<file path="config.mk">
export PLATFORM = asap7
export DESIGN_NAME = wave_gen_multi
export DESIGN_NICKNAME = d
export VERILOG_FILES = /design/src/rtl/wave_gen_pkg.sv /design/src/rtl/wave_gen_ch.sv /design/src/rtl/wave_gen_multi.sv
export SDC_FILE = /design/constraint.sdc
export NUM_CORES = 1
export LEC_CHECK = 0
export ABC_AREA = 1
export BUFFER_PORTS_ARGS = -buffer_cell BUFx2_ASAP7_75t_R
export CAP_MARGIN = 10
export CORE_ASPECT_RATIO = 1.5
export CORE_UTILIZATION = 40
export CORNER = WC
export DETAILED_ROUTE_END_ITERATION = 8
export GPL_ROUTABILITY_DRIVEN = 0
export PLACE_DENSITY = 0.73
export SLEW_MARGIN = 40
export SYNTH_ARGS = -nofsm -noshare
export SYNTH_HDL_FRONTEND = slang
export SYNTH_HIERARCHICAL = 1
export SYNTH_MINIMUM_KEEP_SIZE = 0
export SYNTH_SLANG_ARGS = --single-unit
</file>
<file path="constraint.sdc">
# times in ps, capacitances in fF
create_clock -name clk -period 550 [get_ports clk]
set_input_delay 110 -clock clk [delete_from_list [all_inputs] [get_ports clk]]
set_output_delay 110 -clock clk [all_outputs]
set_load 3 [all_outputs]
</file>
<file path="src/rtl/wave_gen_pkg.sv">
// Shared types for the multi-channel wave generator.
// Mode encodings and direction constants.
package wave_gen_pkg;

  typedef enum logic [1:0] {
    MODE_SAW_UP   = 2'd0,
    MODE_SAW_DN   = 2'd1,
    MODE_TRIANGLE = 2'd2,
    MODE_HOLD     = 2'd3
  } mode_e;

  localparam logic DIR_UP = 1'b1;
  localparam logic DIR_DN = 1'b0;

endpackage

</file>
<file path="src/rtl/wave_gen_ch.sv">
// One waveform channel: level, direction and wrap pulse.
// A load always wins over a step on the same edge.
module wave_gen_ch
  import wave_gen_pkg::*;
#(
  parameter int WIDTH = 8
) (
  input  logic             clk_i,
  input  logic             rst_ni,
  input  logic             tick_i,
  input  logic [1:0]       mode_i,
  input  logic             load_en_i,
  input  logic [WIDTH-1:0] load_val_i,
  output logic [WIDTH-1:0] level_o,
  output logic             dir_o,
  output logic             wrap_o
);

  localparam logic [WIDTH-1:0] MAX  = '1;
  localparam logic [WIDTH-1:0] ZERO = '0;
  localparam logic [WIDTH-1:0] ONE  = WIDTH'(1);

  logic [WIDTH-1:0] level_q, level_d;
  logic             dir_q, dir_d;
  logic             wrap_q, wrap_d;

  always_comb begin
    level_d = level_q;
    dir_d   = dir_q;
    wrap_d  = 1'b0;
    if (load_en_i) begin
      level_d = load_val_i;
    end else if (tick_i) begin
      case (mode_e'(mode_i))
        MODE_SAW_UP: begin
          dir_d   = DIR_UP;
          level_d = level_q + ONE;
          wrap_d  = (level_d == ZERO);
        end
        MODE_SAW_DN: begin
          dir_d   = DIR_DN;
          level_d = level_q - ONE;
          wrap_d  = (level_d == MAX);
        end
        MODE_TRIANGLE: begin
          // endpoints turn around without repeating
          if (dir_q == DIR_UP) begin
            if (level_q == MAX) begin
              level_d = level_q - ONE;
              dir_d   = DIR_DN;
            end else begin
              level_d = level_q + ONE;
            end
          end else begin
            if (level_q == ZERO) begin
              level_d = ONE;
              dir_d   = DIR_UP;
            end else begin
              level_d = level_q - ONE;
            end
          end
          wrap_d = (level_d == ZERO);
        end
        default: ;
      endcase
    end
  end

  always_ff @(posedge clk_i or negedge rst_ni) begin
    if (!rst_ni) begin
      level_q <= '0;
      dir_q   <= DIR_UP;
      wrap_q  <= 1'b0;
    end else begin
      level_q <= level_d;
      dir_q   <= dir_d;
      wrap_q  <= wrap_d;
    end
  end

  assign level_o = level_q;
  assign dir_o   = dir_q;
  assign wrap_o  = wrap_q;

endmodule

</file>
<file path="src/rtl/wave_gen_multi.sv">
// Multi-channel wave generator: shared rate divider, load decode, PWM.
// PWM stage built only with WAVE_GEN_MULTI_PWM_EN defined.
module wave_gen_multi
  import wave_gen_pkg::*;
#(
  parameter int WIDTH     = 8,
  parameter int NUM_CH    = 3,
  parameter int DIV_WIDTH = 16,
  localparam int CH_W     = (NUM_CH > 1) ? $clog2(NUM_CH) : 1
) (
  input  logic                    clk,
  input  logic                    rst_n,
  input  logic                    enable,
  input  logic [1:0]              mode,
  input  logic [DIV_WIDTH-1:0]    div,
  input  logic                    load,
  input  logic [CH_W-1:0]         ch_sel,
  input  logic [WIDTH-1:0]        load_val,
  output logic [NUM_CH*WIDTH-1:0] level,
  output logic [NUM_CH-1:0]       dir,
  output logic [NUM_CH-1:0]       wrap,
  output logic [NUM_CH-1:0]       pwm_out
);

  logic [DIV_WIDTH-1:0] div_cnt_q, div_cnt_d;
  logic                 tick;

  // >= so lowering div below the count ticks at once
  assign tick = enable && (div_cnt_q >= div);

  always_comb begin
    div_cnt_d = div_cnt_q;
    if (tick)
      div_cnt_d = '0;
    else if (enable)
      div_cnt_d = div_cnt_q + DIV_WIDTH'(1);
  end

  always_ff @(posedge clk or negedge rst_n) begin
    if (!rst_n)
      div_cnt_q <= '0;
    else
      div_cnt_q <= div_cnt_d;
  end

  for (genvar i = 0; i < NUM_CH; i++) begin : g_ch
    logic load_en;
    assign load_en = load && (ch_sel == CH_W'(i));

    wave_gen_ch #(.WIDTH(WIDTH)) u_ch (
      .clk_i      (clk),
      .rst_ni     (rst_n),
      .tick_i     (tick),
      .mode_i     (mode),
      .load_en_i  (load_en),
      .load_val_i (load_val),
      .level_o    (level[i*WIDTH +: WIDTH]),
      .dir_o      (dir[i]),
      .wrap_o     (wrap[i])
    );
  end

`ifdef WAVE_GEN_MULTI_PWM_EN
  logic [WIDTH-1:0]  pwm_cnt_q;
  logic [NUM_CH-1:0] pwm_q, pwm_d;

  always_comb begin
    pwm_d = '0;
    for (int i = 0; i < NUM_CH; i++)
      pwm_d[i] = (pwm_cnt_q < level[i*WIDTH +: WIDTH]);
  end

  always_ff @(posedge clk or negedge rst_n) begin
    if (!rst_n) begin
      pwm_cnt_q <= '0;
      pwm_q     <= '0;
    end else begin
      pwm_cnt_q <= pwm_cnt_q + WIDTH'(1);
      pwm_q     <= pwm_d;
    end
  end

  assign pwm_out = pwm_q;
`else
  assign pwm_out = '0;
`endif

endmodule

</file>
* Yosys cells after proc, flatten, opt, wreduce, memory -nomap -nowiden
Cells that the tools add are included.
W data, S select, Z words.
** Storage, ports and cells
- Latch bits :: 0
- Bits in read-only memories :: 0
- RAM bits :: 0
- Logic and storage cells :: 110
- Bits in registers :: 46
- Memories :: 0
- Input port bits :: 32
- Output and inout port bits :: 33
** Cells by class
- Add/subtract/negate cells :: 7
- $lt $le $gt $ge :: 1
- Reduce and logical (&&, ||, !) cells :: 29
- Multipliers :: 0
- Bitwise gates (word level) :: 3
- Shift-type cells :: 0
- Equality and inequality tests :: 10
- Div/mod/pow operators :: 0
- Multiplexer cells :: 50
** Operators with widths (count)
- $mux W8 :: 24
- $logic_not A8 Y1 :: 9
- $pmux W8 S3 :: 3
- $eq A8 B8 Y1 const B :: 6
- $mux W16 :: 2
- $add A8 B1 Y8 const B :: 3
- $sub A8 B1 Y8 const B :: 3
- $pmux W1 S3 :: 6
- $add A16 B1 Y16 const B :: 1
- $ge A16 B16 Y1 :: 1
- $mux W1 :: 15
- $reduce_bool A4 Y1 :: 3
- $reduce_and A3 Y1 :: 3
- $reduce_bool A2 Y1 :: 4
- $reduce_and A2 Y1 :: 3
- $eq A2 B1 Y1 const B :: 2
- $eq A2 B2 Y1 const B :: 2
- $logic_and A1 B1 Y1 :: 4
- $logic_not A2 Y1 :: 2
- $not A1 Y1 :: 3
- $reduce_bool A3 Y1 :: 1

* Depth between registers and ports, before layout
Gate-level depths: netlist of the first run.
- Word-level depth :: 10
- Gate-level depth with buffers :: 13
- Mapped depth without buffers :: 11

* Cells and area by module
Netlist of the first run, hierarchy kept.
** Modules (own cells, without submodules)
- wave_gen_ch :: area each 18.677 um2, times used 3, seq. area each 3.791 um2, cells each 160
- wave_gen_multi :: area each 22.162 um2, times used 1, seq. area each 6.065 um2, cells each 172

* Worst setup path after synthesis of the first run
OpenSTA, ideal clock, no wires.
- Path type :: flip-flop to flip-flop
- Start :: reg div_cnt_q[8]
- End :: reg g_ch[0].u_ch.level_q[7]
- Clock period less this slack :: 597.9 ps
- Path buffers :: 2
- Data arrival time :: 560.8 ps
- Slack :: -47.9 ps
- Cell stages (with the launch flop) :: 13
- Path through :: DFFASRHQNx1 -> OR2x2 -> AND2x2 -> NAND2x2 -> NOR3x1 -> AOI21x1 -> NOR2x2 -> BUFx12f -> AO21x1 -> BUFx2 -> INVx1 -> AOI22x1 -> NAND2x1
** Between the ends
- Longest elaborated chain between the ends :: 4
** Ends and longest elaborated chain
- start: declaration :: RTL line wave_gen_multi.sv:25 : logic [DIV_WIDTH-1:0] div_cnt_q, div_cnt_d;
- start signal: assignment :: RTL line wave_gen_multi.sv:43 : div_cnt_q <= div_cnt_d;
- $ge A16 B16 Y1 :: RTL line wave_gen_multi.sv:29 : assign tick = enable && (div_cnt_q >= div);
- $logic_and A1 B1 Y1 :: RTL line wave_gen_multi.sv:29
- via tick :: RTL line wave_gen_multi.sv:26 : logic tick;
- $reduce_bool A2 Y1 (no source line)
- $reduce_and A2 Y1 (no source line)
- end signal: assignment :: RTL line wave_gen_ch.sv:75 : level_q <= level_d;
- end: declaration :: RTL line wave_gen_ch.sv:23 : logic [WIDTH-1:0] level_q, level_d;
The timed path passes the listed nets, and every way through them passes these cells.
A chain may end at the register's enable or synchronous reset.

* Worst setup path after layout of the first run
- Start :: reg div_cnt_q[14]
- End :: reg g_ch[0].u_ch.wrap_q
** Between the ends
- Longest elaborated chain between the ends :: 4
** Ends and longest elaborated chain
- $ge A16 B16 Y1 :: RTL line wave_gen_multi.sv:29
- $logic_and A1 B1 Y1 :: RTL line wave_gen_multi.sv:29
- $mux W1 :: RTL line wave_gen_ch.sv:33 : end else if (tick_i) begin
- $mux W1 :: RTL line wave_gen_ch.sv:31 : if (load_en_i) begin
- via g_ch[0].u_ch.wrap_d :: RTL line wave_gen_ch.sv:25 : logic wrap_q, wrap_d;
- end signal: assignment :: RTL line wave_gen_ch.sv:77 : wrap_q <= wrap_d;
- end: declaration :: RTL line wave_gen_ch.sv:25
The timed path passes the listed nets, and every way through them passes these cells.

==> results of run 1 <==
## cell usage after synthesis (8+ instances only)
library cell  count
NOR2x1           57
DFFASRHQNx1      46
AND3x1           14
AND2x2           29
OR2x2            15
NOR2x2           20
BUFx6f            8
OAI21x1          69
AO21x1           18
OR3x1             9
XOR2x2           27
XNOR2x2          13
NAND2x1          88
NAND2x2          14
INVx2            18
INVx1            76
BUFx2            13
OA21x2           12
AOI21x1          46
## flip-flops by register name (all words and copies together) (netlist names)
name,cells
g_ch.u_ch/level_o,24
g_ch.u_ch/wrap_o,3
div_cnt_q,16
g_ch.u_ch/dir_o,3
## kinds of logic (layout without fill, tap and decap cells)
logic type / count (synthesis) / in the layout / share of synthesized area
xor gates and xnor gates: 41 / 41 / 0.08428
and+or+nand+nor: 260 / 260 / 0.3285
AOI/OAI and AO/OA: 178 / 178 / 0.2683
buffers and inverters: 122 / 189 / 0.09304
DFF: 46 / 46 / 0.2230
other: 5 / 49 / 0.002797
## worst paths after layout
check,endpoint,from,slack (ps)
max,g_ch[0].u_ch/wrap_o,div_cnt_q[14],44
min,div_cnt_q[14],rst_n,43
max reg2reg,g_ch[0].u_ch/wrap_o,div_cnt_q[14],44
min reg2reg,div_cnt_q[0],div_cnt_q[0],106
max in group asynchronous,g_ch[0].u_ch/level_o[7],rst_n,370
min in group clk,g_ch[0].u_ch/level_o[1],load_val[1],64
## power groups by stage
stage                     Combinational, mW  Sequential [mW]  Clock (mW)
after floorplan                       0.470            0.142           0
after CTS                             0.502            0.167      0.0504
after detailed placement              0.502            0.169           0
after global placement                0.498            0.169           0
final                                 0.502            0.167      0.0496
after global routing                  0.527            0.170      0.0528
## routing by layer
metal	vias up	routed length, um	global-route usage
M3	240	952	0.1924
M7	-	0	0
M1	2255	-	-
M5	0	30	0.01509
M2	3085	520	0.1513
M6	0	0	0
M4	30	109	0.01610
## stage by stage
stage | util | worst slack [ps] | instances | setup TNS [ps]
finish | 0.4590 | 44.09 | 889 | 0
detailed placement | 0.4525 | 28.06 | 879 | 0
floorplan | - | -3.476 | 696 | -6.953
global placement | 0.4525 | 29.83 | 879 | 0
CTS | 0.4574 | 43.35 | 887 | 0
global route | 0.4590 | 28.23 | 889 | 0
## area by class of cell
type,count,area [um2]
clock buffers,8,0.9623
repair buffers,87,6.576
well taps,126,3.674
inverters,94,4.476
tie cells,49,2.143
flip-flops and latches,46,17.44
multi-input cells,479,53.26
fillers,1022,104.4
## worst reg2reg max path, stage by stage, from the launching register on
cell and delay (ps):
DFFASRHQNx1 118, XNOR2x2 73, NOR2x2 23, NAND2x2 19
OAI21x1 24, AOI21x1 26, NOR2x2 33, AND3x1 68
NAND2x1 29, OR3x1 53, OAI21x1 14
==> flow_metrics.env, run 1 <==
export IMPL_die_x_um=13.42
export IMPL_synth_cell_types=35
export IMPL_sequentialPowerShare=0.232
export IMPL_p_per_area_nw_per_um2=8117
export IMPL_start_kind="register"
export IMPL_rsz0062_at_grt="false"
export IMPL_die_area_um2=256.5
export IMPL_power_total_mw=0.7186
export IMPL_ir_drop_v=0.001871
export IMPL_slowest_delay_ps=118
export IMPL_crit_family="simple AND/OR/NAND/NOR gates"
export IMPL_wire_per_inst_um=1.813
export IMPL_finalNetCount=794
export IMPL_dp_hpwl_um=1381
export IMPL_drt_pass1_iterations=4
export IMPL_grt_pass1_wl_um=2603
export IMPL_root_buffer="BUFx4"
export IMPL_min_period_ps=505.9
export IMPL_status="finished clean"
export IMPL_cts_hold_buf=0
export IMPL_cp_depth=10
export IMPL_cts_sinks=46
export IMPL_finalHoldWorstSlack_ps=42.70
export IMPL_wl_um=1612
export IMPL_synth_cells=652
export IMPL_crit_buf_inv=0
export IMPL_mostFrequentLayoutCell="NAND2x1"
export IMPL_cts_tree="done"
export IMPL_final_cell_mix="NAND2x1 (88), BUFx2 (84), INVx1 (73)"
export IMPL_cpMaxStageDelayCell="DFFASRHQNx1"
export IMPL_port_buffer_count=61
export IMPL_synth_largest_area_cell="DFFASRHQNx1"
export IMPL_grt_pass1_vias=5418
export IMPL_swShare=0.5123
export IMPL_grt_max_degree=22
export IMPL_ys_flop_type="DFFASRHQNx1"
export IMPL_clock_path_buffers=2
export IMPL_clk_pin_slew_ps=37
export IMPL_combPwrFrac=0.699
export IMPL_diodes=0
export IMPL_synth_top_area_share=0.2230
export IMPL_ys_seq_area_frac=0.2230
export IMPL_crit_chain="XNOR2x2 -> NOR2x2 -> NAND2x2 -> OAI21x1 -> AOI21x1 -> NOR2x2 -> AND3x1 -> NAND2x1 -> OR3x1 -> OAI21x1"
export IMPL_setup_violations_final=0
export IMPL_cts_setup_buffers=0
export IMPL_slew_headroom=0.5017
export IMPL_critPathMaxFanout=7
export IMPL_synth_seq_cells=46
export IMPL_ff2ff_path_depth=10
export IMPL_cts_resized=0
export IMPL_worstSetupEndpointType="register"
export IMPL_async_flop_share=1.000
export IMPL_ios=65
export IMPL_drc=0
export IMPL_fin_skew_ps=5.439
export IMPL_grt_overflow=0
export IMPL_drt_iter0_drc=76
export IMPL_placed_cell_area_um2=87.28
export IMPL_critical_path_class="reg2reg"
export IMPL_ys_warn_count=35
export IMPL_maxCapViolCount=0
export IMPL_row_count=63
export IMPL_coreArea_um2=192.9
export IMPL_avgSynthCellArea_um2=0.1199
export IMPL_vias_per_cell=6.310
export IMPL_final_max_slew_viol_count=0
export IMPL_power_leakage_nw=858.1
export IMPL_grt_use_total=0.07876
export IMPL_netlist_area_um2=78.19
export IMPL_hold_path_class="in2async"
export IMPL_cts_htree_levels=2
export IMPL_synthTopCellsByArea="DFFASRHQNx1 (22%), OAI21x1 (10%), NAND2x1 (9.8%)"
export IMPL_clkPwrFrac=0.069
export IMPL_syn2layout_area_growth_pct=13.22
export IMPL_tightest_slew_ps=159.5
export IMPL_layout_drive_gt1_share=0.3303
export IMPL_power_switching_mw=0.3682
export IMPL_initial_utilization=0.4054
export IMPL_vias=5610
export IMPL_timing_final_crit_share=0.9198
export IMPL_die_h_um=19.12
export IMPL_ant_nets=0
export IMPL_max_freq_ghz=1.977
export IMPL_numCtsBuffers=5
export IMPL_clk_latency_ps=84
export IMPL_design_area_um2=88.53
export IMPL_worstPathArrival_ps=563
export IMPL_crit_required_ps=607
export IMPL_p_int_mw=0.3496
export IMPL_final_hold_violation_count=0
No activity file was read; power rests on OpenSTA's default activity.
==> inputs of run 2 (changes only) <==
GPL_TIMING_DRIVEN = 0   (was default)
TNS_END_PERCENT = 1   (was default)
==> run 2 against run 1 <==
Hold slack worse by 24 ps. Cell count increased by 2.4%. Utilization rose by 1.6 points. Clock power decreased by 1%. Sequential cell count unchanged. Global-route usage hardly changed. Sequential share of layout area shrank 0.66 points. Die area unchanged. Fmax fell by 5.3%. First-iteration DRC count is 25% lower. Critical endpoint is now g_ch[1].u_ch/wrap_o. Total power grew 2.9%. Count of clock-buffer cells in the layout down 2.
==> flow_metrics.env, run 2 (synthesis gave the netlist of run 1 again) <==
export IMPL_status="finished clean"
export IMPL_clk_pin_slew_ps=45
export IMPL_placed_cell_area_um2=88.87
export IMPL_tightest_slew_ps=146.8
export IMPL_wire_per_inst_um=1.752
export IMPL_grt_use_m3=0.1990
export IMPL_grt_pass1_wl_um=2595
export IMPL_final_hold_violation_count=0
export IMPL_mostFrequentLayoutCell="NAND2x1"
export IMPL_final_cell_mix="NAND2x1 (88), BUFx2 (80), INVx1 (73)"
export IMPL_p_per_area_nw_per_um2=8075
export IMPL_grt_overflow=0
export IMPL_cts_tree="done"
export IMPL_die_x_um=13.42
export IMPL_crit_required_ps=609
export IMPL_slew_headroom=0.5413
export IMPL_timing_final_crit_share=0.9711
export IMPL_critPathMaxFanout=7
export IMPL_drt_pass1_iterations=3
export IMPL_crit_chain="BUFx3 -> NAND2x1 -> AO21x1 -> AOI21x1 -> OAI21x1 -> AOI21x1 -> NOR2x2 -> BUFx12f -> AND3x1 -> BUFx3 -> NAND2x1 -> OR3x1 -> OAI21x1"
export IMPL_die_area_um2=256.5
export IMPL_syn2layout_area_growth_pct=17.14
export IMPL_vias=5589
export IMPL_layout_drive_gt1_share=0.3495
export IMPL_dp_cells=884
export IMPL_largest_register_ffs=24
export IMPL_worstSetupEndpointType="register"
export IMPL_cts_sinks=46
export IMPL_finalHoldWorstSlack_ps=19.09
export IMPL_initial_utilization=0.4054
export IMPL_row_count=63
export IMPL_fill_cells=1061
export IMPL_fin_skew_ps=6.641
export IMPL_final_cells=910
export IMPL_grt_busiest_layer="M3"
export IMPL_numCtsBuffers=5
export IMPL_port_buffer_count=60
export IMPL_cts_hold_buf=0
export IMPL_ff2ff_path_depth=13
export IMPL_r2r_setup_slack_ps=16
export IMPL_hold_path_class="in2async"
export IMPL_ant_nets=0
export IMPL_drt_iter0_drc=57
export IMPL_grt_use_total=0.07850
export IMPL_cpMaxStageDelayCell="DFFASRHQNx1"
export IMPL_ir_drop_v=0.002272
export IMPL_die_h_um=19.12
export IMPL_power_total_mw=0.7396
export IMPL_max_freq_ghz=1.872
export IMPL_diodes=0
export IMPL_setup_violations_final=0
export IMPL_crit_buf_inv=3
export IMPL_reg2reg_from="div_cnt_q[7]"
export IMPL_wl_um=1594
export IMPL_slowest_delay_ps=119
export IMPL_r2r_end="g_ch[1].u_ch/wrap_o"
export IMPL_grt_max_degree=22
export IMPL_cp_depth=13
export IMPL_coreArea_um2=192.9
export IMPL_design_area_um2=91.59
export IMPL_finalNetCount=815
export IMPL_critical_path_class="reg2reg"
export IMPL_maxCapViolCount=0
export IMPL_worstPathArrival_ps=593
export IMPL_root_buffer="BUFx4"
export IMPL_start_kind="register"
export IMPL_min_period_ps=534.1
export IMPL_grt_pass1_vias=5500
export IMPL_vias_per_cell=6.142
export IMPL_final_max_slew_viol_count=0
export IMPL_power_leakage_nw=933.9
export IMPL_crit_family="simple AND/OR/NAND/NOR gates"
export IMPL_drc=0
export IMPL_grt_use_m4=0.01375
export IMPL_clk_latency_ps=86
export IMPL_clock_path_buffers=2
export IMPL_use_m2=0.1448
export IMPL_cts_htree_levels=2
export IMPL_dp_hpwl_um=1336
export IMPL_ios=65
## run 2: cell count changes in the layout (fill, tap and decap cells not counted), sizes merged
cell and change:
BUF +19, INV +2
## run 2: timing repair
action,4_1_cts,5_1_grt
endpoints found under the hold margin,0,0
setup buffers,14,4
gates resized for setup,4,12
pin swaps,0,3
setup endpoints to repair,30,24
## run 2: final cells by class
cell class	instances	area, um2	area share
timing repair buffer	80	6.357	0.06940
inverter	94	4.564	0.04982
clock inverter	2	0.1895	0.002069
multi-input combinational	479	53.32	0.5821
tie	49	2.143	0.02340
clock buffer	6	0.7144	0.007800
tap	126	3.674	0.04011
sequential	46	17.44	0.1904
buffer	28	3.193	0.03486
## run 2: worst max-delay path by stage
stage | startpoint | slack (ps) | endpoint
2_1_floorplan | div_cnt_q[6] | -8 | g_ch[1].u_ch/wrap_o
3_3_place_gp | div[7] | -73 | g_ch[2].u_ch/wrap_o
3_5_place_dp | div[7] | -75 | g_ch[2].u_ch/wrap_o
4_1_cts | div_cnt_q[7] | 5 | g_ch[1].u_ch/wrap_o
5_1_grt | div_cnt_q[7] | -0.9 | g_ch[2].u_ch/level_o[7]
6_report | div_cnt_q[7] | 16 | g_ch[1].u_ch/wrap_o
## run 2: through the flow
| stage | setup WS (ps) | utilization | setup TNS [ps] |
|---|---|---|---|
| after floorplan | -8.399 | - | -27.23 |
| after global placement | -73.36 | 0.4578 | -1275 |
| after detailed placement | -74.73 | 0.4607 | -1284 |
| after CTS | 4.514 | 0.4711 | 0 |
| after global routing | -0.9097 | 0.4748 | -1.831 |
| final | 15.87 | 0.4748 | 0 |
## run 2: worst reg2reg max path, stage delays in order, from the launching register on
cell,delay (ps)
DFFASRHQNx1,119
BUFx3,43
NAND2x1,18
AO21x1,32
AOI21x1,17
OAI21x1,16
AOI21x1,32
NOR2x2,30
BUFx12f,33
AND3x1,38
BUFx3,38
NAND2x1,24
OR3x1,53
OAI21x1,15
## run 2: report_power, final
part           total [mW]  leakage [nW]  switching (mW)  internal [mW]
registers           0.140          99.6          0.0330          0.107
clock network      0.0489          15.7          0.0283         0.0206
logic               0.551           819           0.312          0.238
## run 2: per-layer routing
| metal | wire [um] | share of wire |
|---|---|---|
| M7 | 0 | 0 |
| M6 | 0 | 0 |
| M5 | 27 | 0.017 |
| M4 | 105 | 0.066 |
| M3 | 961 | 0.60 |
| M2 | 499 | 0.31 |
==> inputs of run 3 (changes only) <==
CORE_UTILIZATION = 25   (was 40)
PLACE_DENSITY = 0.55   (was 0.73)
==> run 3 against run 2 <==
Via count up 0.55%. Register-to-register slack gained 6 ps. Non-clock buffer count fell by 3. Critical path type unchanged.
==> flow_metrics.env, run 3 (synthesis gave the netlist of run 1 again) <==
export IMPL_clk_latency_ps=72
export IMPL_grt_overflow=0
export IMPL_root_buffer="BUFx8"
export IMPL_start_kind="register"
export IMPL_p_per_area_nw_per_um2=8208
export IMPL_layout_drive_gt1_share=0.3457
export IMPL_coreArea_um2=306.4
export IMPL_fin_skew_ps=4.771
export IMPL_die_x_um=16.44
export IMPL_cpMaxStageDelayCell="DFFASRHQNx1"
export IMPL_worstPathArrival_ps=570
export IMPL_final_cell_mix="NAND2x1 (88), BUFx2 (80), INVx1 (73)"
export IMPL_r2r_setup_slack_ps=22
export IMPL_initial_utilization=0.2552
export IMPL_clock_path_buffers=2
export IMPL_diodes=0
export IMPL_syn2layout_area_growth_pct=18.05
export IMPL_crit_family="simple AND/OR/NAND/NOR gates"
export IMPL_status="finished clean"
export IMPL_grt_use_total=0.05766
export IMPL_m2Wirelength_um=588
export IMPL_routed_wl_m3_um=1092
export IMPL_finalNetCount=812
export IMPL_crit_buf_inv=3
export IMPL_power_total_mw=0.7576
export IMPL_worstSetupEndpointType="register"
export IMPL_row_count=79
export IMPL_cts_sinks=46
export IMPL_min_period_ps=528.3
export IMPL_dp_cells=916
export IMPL_tightest_slew_ps=148.0
export IMPL_drc=0
export IMPL_ios=65
export IMPL_setup_tns_ps=0
export IMPL_setup_violations_final=0
export IMPL_numCtsBuffers=5
export IMPL_final_max_slew_viol_count=0
export IMPL_die_area_um2=388.9
export IMPL_grt_pass1_wl_um=2804
export IMPL_cts_tree="done"
export IMPL_ant_nets=0
export IMPL_hold_path_class="in2async"
export IMPL_slowest_delay_ps=88
export IMPL_critPathMaxFanout=7
export IMPL_vias_per_cell=5.985
export IMPL_ff2ff_path_depth=13
export IMPL_drt_pass1_iterations=3
export IMPL_port_buffer_count=60
export IMPL_vias=5620
export IMPL_power_leakage_nw=922.4
export IMPL_final_hold_violation_count=0
export IMPL_fill_cells=1551
export IMPL_clk_pin_slew_ps=28
export IMPL_slew_headroom=0.5376
export IMPL_timing_final_crit_share=0.9605
export IMPL_critical_path_class="reg2reg"
export IMPL_grt_pass1_vias=5585
export IMPL_crit_required_ps=592
export IMPL_maxCapViolCount=0
export IMPL_mostFrequentLayoutCell="NAND2x1"
export IMPL_r2r_end="g_ch[2].u_ch/wrap_o"
export IMPL_largest_register_ffs=24
export IMPL_crit_chain="BUFx6f -> XNOR2x2 -> NOR2x1 -> NAND2x1 -> OAI21x1 -> AOI21x1 -> NOR2x2 -> BUFx12f -> AND3x1 -> BUFx3 -> NAND2x1 -> OR3x1 -> OAI21x1"
export IMPL_max_freq_ghz=1.893
export IMPL_dp_hpwl_um=1498
export IMPL_reg2reg_from="div_cnt_q[5]"
export IMPL_final_cells=939
export IMPL_wl_um=1809
export IMPL_cts_htree_levels=2
export IMPL_rsz0062_at_grt="false"
export IMPL_die_h_um=23.66
export IMPL_grt_max_degree=18
export IMPL_wire_per_inst_um=1.927
export IMPL_m4_length_um=95
export IMPL_ir_drop_v=0.001611
export IMPL_drt_iter0_drc=75
run 3: layout make-up:
type / count / area, um2 / share of cell area
well taps: 158 / 4.607 / 0.04991
inverters: 94 / 4.520 / 0.04897
plain buffers: 28 / 3.018 / 0.03270
multi-input cells: 479 / 53.26 / 0.5770
clock buffers: 8 / 1.327 / 0.01437
tie cells: 49 / 2.143 / 0.02322
repair buffers: 77 / 5.992 / 0.06492
flip-flops and latches: 46 / 17.44 / 0.1889
run 3: per-stage QoR:
step | area [um2] | utilization | hold slack, ps | setup WS (ps)
after floorplan | 80.26 | - | 67.16 | -8.399
after global placement | 89.24 | 0.2913 | 103.6 | -74.29
after detailed placement | 89.74 | 0.2929 | 103.7 | -72.19
after CTS | 92.12 | 0.3007 | 44.31 | 2.616
after global routing | 92.31 | 0.3013 | 43.24 | 1.144
final | 92.31 | 0.3013 | 44.48 | 21.72
run 3: worst max path at each step:
stage                     slack [ps]          from  cells after the start                       to
after floorplan                   -8  div_cnt_q[6]                     12      g_ch[1].u_ch/wrap_o
after detailed placement         -72        div[7]                     13      g_ch[2].u_ch/wrap_o
after global routing               1  div_cnt_q[7]                     13  g_ch[0].u_ch/level_o[7]
after global placement           -74        div[7]                     13      g_ch[2].u_ch/wrap_o
final                             22  div_cnt_q[5]                     13      g_ch[2].u_ch/wrap_o
after CTS                          3  div_cnt_q[5]                     13      g_ch[2].u_ch/wrap_o
run 3: repair_timing:
action,4_1_cts,5_1_grt
endpoints found under the setup margin,30,24
hold buffers,0,0
gates cloned,0,0
setup buffers,14,1
pin swaps,0,1
resized for setup,0,7
run 3: routing by layer:
layer | track usage | part of all wire
M2 | 0.1049 | 0.33
M3 | 0.1444 | 0.60
M4 | 0.01444 | 0.053
M5 | 0.009932 | 0.018
M6 | 0 | 0
M7 | 0 | 0
run 3: where the power goes:
part	leakage [nW]	internal (mW)	total, mW	switching (mW)
clock network	25.0	0.0363	0.0639	0.0275
logic	798	0.237	0.552	0.315
registers	99.6	0.108	0.141	0.0338
